**src/rtl/rom_seq_pkg.sv**
```systemverilog
// Shared types and constants for the ROM-path sequencer: FSM states, LFSR
// shape, datapath select widths and the rom6 range reduction.
package rom_seq_pkg;

  typedef enum logic [2:0] {
    StIdle,
    StDrive,
    StSettle,
    StEmit,
    StFinish
  } state_e;

  localparam int unsigned LfsrWidth = 8;
  // x^8 + x^6 + x^5 + x^4 + 1 as state-bit taps 7, 5, 4, 3
  localparam logic [LfsrWidth-1:0] LfsrTaps  = 8'hB8;
  localparam logic [LfsrWidth-1:0] LfsrReset = 8'h01;

  localparam int unsigned Rom1SelW  = 5;
  localparam int unsigned RomSelW   = 2;
  localparam int unsigned Rom6SelW  = 3;
  localparam int unsigned Rom6Range = 5;

  function automatic logic [Rom6SelW-1:0] rom6_reduce(input logic [Rom6SelW-1:0] v);
    return (v >= Rom6SelW'(Rom6Range)) ? v - Rom6SelW'(Rom6Range) : v;
  endfunction

endpackage

```
**src/rtl/sel_lfsr.sv**
```systemverilog
// Select-generating LFSR: seed load (zero seed forced to 1), Fibonacci advance,
// and rom6 select folded into 0..4.
module sel_lfsr
  import rom_seq_pkg::*;
(
  input  logic                 clk,
  input  logic                 rst,
  input  logic                 load,
  input  logic [LfsrWidth-1:0] seed,
  input  logic                 advance,
  output logic [LfsrWidth-1:0] lfsr,
  output logic [Rom6SelW-1:0]  rom6_sel
);

  logic [LfsrWidth-1:0] lfsr_q;
  logic                 feedback;

  always_comb begin
    feedback = ^(lfsr_q & LfsrTaps);
    lfsr     = lfsr_q;
    rom6_sel = rom6_reduce(lfsr_q[Rom6SelW-1:0]);
  end

  always_ff @(posedge clk or posedge rst) begin
    if (rst) begin
      lfsr_q <= LfsrReset;
    end else if (load) begin
      lfsr_q <= (seed == '0) ? LfsrReset : seed;
    end else if (advance) begin
      lfsr_q <= {lfsr_q[LfsrWidth-2:0], feedback};
    end
  end

endmodule

```
**src/rtl/rom_path_sequencer.sv**
```systemverilog
// Sequencer for the six-ROM datapath: steps rom1 selects, draws the rest from
// an LFSR, captures results and streams them out. RESULT_CHECKSUM_EN adds chk.
module rom_path_sequencer
  import rom_seq_pkg::*;
#(
  parameter int unsigned SIZE          = 32,
  parameter int unsigned SETTLE_CYCLES = 2,
  parameter int unsigned MAX_STEPS     = 28
) (
  input  logic                clk,
  input  logic                rst,
  input  logic                start,
  input  logic [4:0]          cfg_count,
  input  logic [7:0]          cfg_seed,
  output logic [Rom1SelW-1:0] rom1_sel,
  output logic [RomSelW-1:0]  rom2_sel,
  output logic [RomSelW-1:0]  rom3_sel,
  output logic [RomSelW-1:0]  rom4_sel,
  output logic [RomSelW-1:0]  rom5_sel,
  output logic [Rom6SelW-1:0] rom6_sel,
  input  logic [SIZE-1:0]     dp_result,
  output logic                res_valid,
  input  logic                res_ready,
  output logic [SIZE-1:0]     res_data,
  output logic [4:0]          res_index,
  output logic                busy,
  output logic                done
`ifdef RESULT_CHECKSUM_EN
  ,
  output logic [SIZE-1:0]     chk
`endif
);

  localparam int unsigned SettleW = (SETTLE_CYCLES > 1) ? $clog2(SETTLE_CYCLES) : 1;
  localparam logic [SettleW-1:0] SettleLast = SettleW'(SETTLE_CYCLES - 1);

  state_e               state_q;
  logic [4:0]           n_q;
  logic [4:0]           idx_q;
  logic [SettleW-1:0]   settle_q;
  logic [4:0]           n_clamp;
  logic                 start_ok;
  logic                 lfsr_adv;
  logic [LfsrWidth-1:0] lfsr;
  logic [Rom6SelW-1:0]  rom6_next;

  always_comb begin
    n_clamp  = (32'(cfg_count) > MAX_STEPS) ? 5'(MAX_STEPS) : cfg_count;
    // done is high during the first idle cycle; a start there is dropped
    start_ok = start && (state_q == StIdle) && !done;
    lfsr_adv = (state_q == StDrive);
  end

  sel_lfsr u_sel_lfsr (
    .clk      (clk),
    .rst      (rst),
    .load     (start_ok),
    .seed     (cfg_seed),
    .advance  (lfsr_adv),
    .lfsr     (lfsr),
    .rom6_sel (rom6_next)
  );

  always_ff @(posedge clk or posedge rst) begin
    if (rst) begin
      state_q   <= StIdle;
      n_q       <= '0;
      idx_q     <= '0;
      settle_q  <= '0;
      rom1_sel  <= '0;
      rom2_sel  <= '0;
      rom3_sel  <= '0;
      rom4_sel  <= '0;
      rom5_sel  <= '0;
      rom6_sel  <= '0;
      res_valid <= 1'b0;
      res_data  <= '0;
      res_index <= '0;
      busy      <= 1'b0;
      done      <= 1'b0;
`ifdef RESULT_CHECKSUM_EN
      chk       <= '0;
`endif
    end else begin
      done <= 1'b0;
      case (state_q)
        StIdle: begin
          if (start_ok) begin
            n_q     <= n_clamp;
            idx_q   <= '0;
            busy    <= 1'b1;
`ifdef RESULT_CHECKSUM_EN
            chk     <= '0;
`endif
            state_q <= (n_clamp == '0) ? StFinish : StDrive;
          end
        end
        StDrive: begin
          rom1_sel <= idx_q;
          rom2_sel <= lfsr[1:0];
          rom3_sel <= lfsr[3:2];
          rom4_sel <= lfsr[5:4];
          rom5_sel <= lfsr[7:6];
          rom6_sel <= rom6_next;
          settle_q <= '0;
          state_q  <= StSettle;
        end
        StSettle: begin
          if (settle_q == SettleLast) begin
            res_data  <= dp_result;
            res_index <= idx_q;
            res_valid <= 1'b1;
            state_q   <= StEmit;
          end else begin
            settle_q <= settle_q + 1'b1;
          end
        end
        StEmit: begin
          if (res_ready) begin
            res_valid <= 1'b0;
`ifdef RESULT_CHECKSUM_EN
            chk       <= chk ^ res_data;
`endif
            if (idx_q == n_q - 5'd1) begin
              state_q <= StFinish;
            end else begin
              idx_q   <= idx_q + 5'd1;
              state_q <= StDrive;
            end
          end
        end
        StFinish: begin
          done    <= 1'b1;
          busy    <= 1'b0;
          state_q <= StIdle;
        end
        default: state_q <= StIdle;
      endcase
    end
  end

endmodule
```
**config.mk**
```make
export PLATFORM = ihp-sg13g2
export DESIGN_NAME = rom_path_sequencer
export DESIGN_NICKNAME = d
export VERILOG_FILES = /design/src/rtl/rom_seq_pkg.sv /design/src/rtl/sel_lfsr.sv /design/src/rtl/rom_path_sequencer.sv
export SDC_FILE = /design/constraint.sdc
export NUM_CORES = 1
export LEC_CHECK = 0
export BUFFER_PORTS_ARGS = -buffer_cell sg13g2_buf_2
export CORE_ASPECT_RATIO = 1.1
export CORE_MARGIN = 20
export CORE_UTILIZATION = 47
export DETAILED_ROUTE_END_ITERATION = 6
export PLACE_DENSITY = 0.78
export SKIP_LAST_GASP = 1
export SYNTH_ARGS = -nofsm -noshare
export SYNTH_HDL_FRONTEND = slang
export SYNTH_SLANG_ARGS = --single-unit
```
**constraint.sdc**
```tcl
create_clock -name clk -period 1.9 [get_ports clk]
set_clock_uncertainty 0.05 [all_clocks]
set_input_delay 0.19 -clock clk [delete_from_list [all_inputs] [get_ports clk]]
set_output_delay 0.19 -clock clk [all_outputs]
set_load 0.02 [all_outputs]
```
======== Word level (Yosys, flattened, before mapping) ========
Index checks and enable logic that the tools add are counted.
operators by class
  muxes and demuxes ....................... 23
  reduce and logical (&&, ||, !) cells .... 18
  equal/unequal tests ..................... 9
  order comparisons ....................... 2
  add/sub/neg operators ................... 4
operators by type and width
  kind                                                 count
  two-way mux 8 bit                                    3
  two-way mux 5 bit                                    4
  two-way mux 3 bit                                    6
  one-hot mux 3 bit (4 select lines)                   1
  one-hot mux 5 bit (2 select lines)                   1
  nonzero test 2 bit                                   5
  zero test 8 bit                                      1
  inequality test 2 bit, second input constant         4
  parity 8 bit                                         1
  equality test 3 x 2 -> 1 bit, second input constant  2
  one-hot mux 1 bit (2 select lines)                   3
  AND reduction 2 bit                                  3
  AND reduction 3 bit                                  2
  adder 5 x 1 -> 5 bit, second input constant          1
  equality test 5 bit                                  1
  > comparator 5 bit, second input constant            1
  zero test 5 bit                                      1
  two-way mux 1 bit                                    5
  subtractor 5 x 1 -> 5 bit, second input constant     1
  AND reduction 4 bit                                  1
  equality test 3 x 1 -> 1 bit, second input constant  1
  equality test 3 bit, second input constant           1
  >= comparator 3 bit, second input constant           1
  zero test 3 bit                                      1
  4 further kinds                                      5
word-level totals
  output and inout bits ................... 56
  logic and storage cells ................. 72
  flip-flop bits (word level) ............. 78

======== Longest topological paths before layout ========
  depth after elaboration ................. 6
  mapped depth ............................ 8

======== Hierarchy ========
Synthesis repeated with hierarchy kept, for this count alone.
second synthesis, totals
  cell total of the unflattened synthesis .. 290
  area total of the unflattened synthesis .. 6,352.0 um^2
by module, submodules not included
  module              instances  area an instance (um^2)  cells each  seq. area each (um^2)
  rom_path_sequencer  1          5,512.0                  236         3,429.2
  sel_lfsr            1          840.0                    54          391.9

======== Least setup slack after synthesis ========
OpenSTA, ideal clock, no wires.
  kind .................................... reg-to-reg
  start ................................... register idx_q[2]
  end ..................................... register idx_q[4]
  setup slack ............................. 0.690 ns
  arrival time ............................ 1.041 ns
  period minus slack after synthesis ...... 1.210 ns
  setup time .............................. 0.119 ns
  path buffers ............................ 0
  stages on the path, launching flop included .. 7
  cells stage by stage .................... dfrbpq_1 > xnor2_1 > nor2b_1 > a221oi_1 > o21ai_1 > a21o_1 > a21o_1
between the ends
  word-level cells in the longest chain between the ends .. 4
  elaborated cells on any way between the ends .. 7
  classes of those cells .................. 1 x add/sub; 2 x eq/ne; 3 x mux; 1 x reduce/logical
ends and longest elaborated chain
  item                                RTL line                   RTL
  from (decl)                         rom_path_sequencer.sv:39   logic [4:0] idx_q;
  from (signal assigned)              rom_path_sequencer.sv:127  idx_q <= idx_q + 5'd1;
  adder 5 x 1 -> 5 bit                rom_path_sequencer.sv:127
  two-way mux 5 bit                   rom_path_sequencer.sv:124  if (idx_q == n_q - 5'd1) begin
  two-way mux 5 bit                   rom_path_sequencer.sv:119  if (res_ready) begin
  one-hot mux 5 bit (2 select lines)  rom_path_sequencer.sv:86   case (state_q)
Several ways; a longest one is shown, not always the timed one. The select of a mux whose other input is x is not followed.
A chain may end at the register's enable or synchronous reset.

======== Worst setup path after layout ========
  start ................................... register idx_q[0]
  end ..................................... register idx_q[0]
Same word-level chain as after synthesis.

==> results.sh <==
export IMPL_pwr_share_seq_pct=52.4
export IMPL_fmax_mhz=699
export IMPL_regToRegEndpoint="idx_q[0]"
export IMPL_layout_commonest_cell="buf_2"
export IMPL_ys_types=29
export IMPL_worst_hold_startpoint="dp_result[9]"
export IMPL_drtPass1Iterations=4
export IMPL_grt_overflow=0
export IMPL_slew_headroom_pct=85.5
export IMPL_die_y_um=161
export IMPL_ys_ff_latch=78
export IMPL_metal3WireLength_mm=5.77
export IMPL_clkTransAtPathRegs_ns=0.03
export IMPL_cts_setup_buffers=0
export IMPL_wl_metal2_mm=7.14
export IMPL_netlist_area_mm2=0.00629
export IMPL_setup_tns_ns=0
export IMPL_yosysWarnings=1
export IMPL_cp_max_fo=7
export IMPL_cts_buffers=17
export IMPL_period_share_pct=75.3
export IMPL_viasPerCell=5.90
export IMPL_wl_per_cell_um=28.1
export IMPL_power_frac_clock_pct=15.4
export IMPL_finalHoldViolCount=0
export IMPL_ff2ff_path_depth=7
export IMPL_avgSynthCellArea_um2=21.5
export IMPL_die_w_um=150
export IMPL_syn_instance_count=293
export IMPL_cts_root_buf="buf_4"
export IMPL_place_congestion=0.520
export IMPL_rows=31
export IMPL_cts_tree="built"
export IMPL_wl_mm=13.1
export IMPL_grt_pass1_vias=2862
export IMPL_fin_nets=515
export IMPL_worstMarginPinSlew_ns=0.364
export IMPL_hold_depth=2
export IMPL_drv_fanout=1
export IMPL_switching_share_pct=27.0
export IMPL_leakagePower_nw=356
export IMPL_start_kind="flop"
export IMPL_die_area_mm2=0.0242
export IMPL_io_pins=105
export IMPL_slew_viol_final=0
export IMPL_path_class="flop to flop"
export IMPL_tapCellCount=0
export IMPL_core_area_mm2=0.0129
export IMPL_internal_power_w=0.00498
export IMPL_drtAntennaViolNets=0
export IMPL_grtUsageTotal_pct=7.26
export IMPL_port_buffers=104
export IMPL_drv_cap=0
export IMPL_status="finished with violations"
export IMPL_syn_nets=342
export IMPL_required_ns=2.06
export IMPL_r2r_start="idx_q[0]"
export IMPL_clock_sinks=78
export IMPL_grt_pass1_wl_mm=19.5
export IMPL_worst_r2r_setup_slack_ns=0.47
export IMPL_initial_core_util_pct=48.8
export IMPL_drt_iter0_drc=123
export IMPL_p_total_w=0.00682
export IMPL_end_kind="flop"
export IMPL_most_common_layout_cells="106 x buf_2, 78 x dfrbpq_1, 47 x mux2_1, 35 x dlygate4sd3_1, 28 x buf_1"
export IMPL_dp_hpwl_mm=9.29
export IMPL_clock_path_buffers=2
export IMPL_hold_end="res_data[9]"
export IMPL_power_density_mw_per_mm2=823
export IMPL_h_tree_depth=4
export IMPL_drive_gt1_share_pct=28.1
export IMPL_clk_latency_ns=0.33
export IMPL_finalSetupViolations=0
export IMPL_antenna_found_initial=0
export IMPL_grt_setup_unrepaired="false"
export IMPL_vdd_drop_max_mv=10.7
export IMPL_arrival_ns=1.59
export IMPL_area_growth_pct=31.8
export IMPL_grt_max_degree=17
export IMPL_drc=0
export IMPL_hold_class="input pin to flop"
export IMPL_min_period_ns=1.43
export IMPL_diodes=0
export IMPL_p_comb_share_pct=32.2
export IMPL_final_util_pct=64.3
export IMPL_dr_total_vias=2748
export IMPL_failed_checks="fanout limit"
export IMPL_dr_wl_metal4_um=163
export IMPL_synth_sequential_area_ratio_pct=60.8
export IMPL_switchingPower_w=0.00184
[layout make-up]
class,instances,area (µm²)
clock buffer,17,392
clock inverter,2,10.9
fill,607,4590
inverter,10,54.4
multi-input combinational,190,2270
sequential,78,3820
timing repair buffer,169,1740
[metal layers]
| metal | share of wire, % | GRT usage [%] | vias up |
|---|---|---|---|
| Metal4 | 1.2 | 0 | 0 |
| Metal1 | - | - | 1438 |
| Metal2 | 55 | 18.3 | 1276 |
| Metal5 | 0 | 0 | - |
| Metal3 | 44 | 11.4 | 34 |
[flip-flops by register name, indices dropped and copies added, names as in the netlist, 3 cells and up]
| register | cells |
|---|---|
| res_data | 32 |
| u_sel_lfsr.lfsr | 8 |
| idx_q | 5 |
| n_q | 5 |
| res_index | 5 |
| rom1_sel | 5 |
| rom6_sel | 3 |
| state_q | 3 |
[per-stage QoR]
stage	hold slack, ns	setup slack, ns	cells	area, µm²
final	0.0134	0.470	466	8290
after global routing	-0.00185	0.351	466	8290
after CTS	0.0000682	0.489	461	8210
after detailed placement	0.240	0.499	412	7310
after global placement	0.225	0.549	412	7310
after floorplan	0.236	0.0976	293	6290
[timing repair]
| action | CTS | global route |
|---|---|---|
| endpoints found under the hold margin | 30 | 5 |
| hold buffers | 30 | 5 |
| resized for setup | 0 | 0 |
[cells in the mapped netlist]
master / n / area (µm²)
and4_2: 1 / 16.3
mux2_2: 2 / 39.9
nand2b_1: 3 / 27.2
and2_1: 12 / 109
dfrbpq_1: 78 / 3820
nor3_1: 7 / 63.5
or4_2: 1 / 16.3
a21oi_1: 16 / 145
a221oi_1: 2 / 29.0
xnor2_1: 6 / 87.1
a22oi_1: 2 / 21.7
nor2_2: 1 / 10.9
nor2b_1: 5 / 45.4
nand4_1: 2 / 21.8
mux2_1: 47 / 853
buf_8: 1 / 23.6
buf_2: 7 / 63.5
a21o_1: 14 / 178
nor3_2: 2 / 32.7
nand2_1: 18 / 131
nor4_1: 4 / 43.5
or2_2: 1 / 10.9
nand3b_1: 1 / 12.7
buf_1: 7 / 50.8
inv_1: 10 / 54.4
o21ai_1: 24 / 218
nand3_1: 10 / 90.7
nor2_1: 8 / 58.1
and3_1: 1 / 12.7
[worst max path at each step]
stage | startpoint | end | slack, ns | cells past startpoint
6_report | idx_q[0] | idx_q[0] | 0.47 | 7
5_1_grt | idx_q[0] | idx_q[0] | 0.35 | 7
4_1_cts | idx_q[0] | idx_q[0] | 0.49 | 7
3_5_place_dp | idx_q[0] | idx_q[4] | 0.50 | 7
3_3_place_gp | idx_q[0] | idx_q[0] | 0.55 | 7
2_1_floorplan | rst | busy | 0.1 | 1
[critical path, cell delays in order, from the launching register on]
cell and delay [ns]:
dfrbpq_1 0.21, buf_1 0.15, or2_2 0.11, o21ai_1 0.05
a221oi_1 0.33, nor3_2 0.14, a21o_1 0.15, a21o_1 0.11
[power by group through the flow]
stage | clock network (W) | logic (W) | registers, W
after global routing | 0.00113 | 0.00239 | 0.00364
final | 0.00105 | 0.00219 | 0.00358
after floorplan | 0 | 0.00120 | 0.00382
after detailed placement | 0 | 0.00214 | 0.00359
after global placement | 0 | 0.00212 | 0.00357
after CTS | 0.00107 | 0.00219 | 0.00357
[cells by family after synthesis]
kind of cell           count (synthesis)  share of synthesized area, %
XOR/XNOR                               6                          1.39
AO/OA/AOI/OAI                         58                          9.41
buffers and inverters                 25                          3.06
multiplexers                          49                          14.2
flip-flops                            78                          60.8
AND/OR/NAND/NOR                       77                          11.2
(Power assumes the default switching activity.)
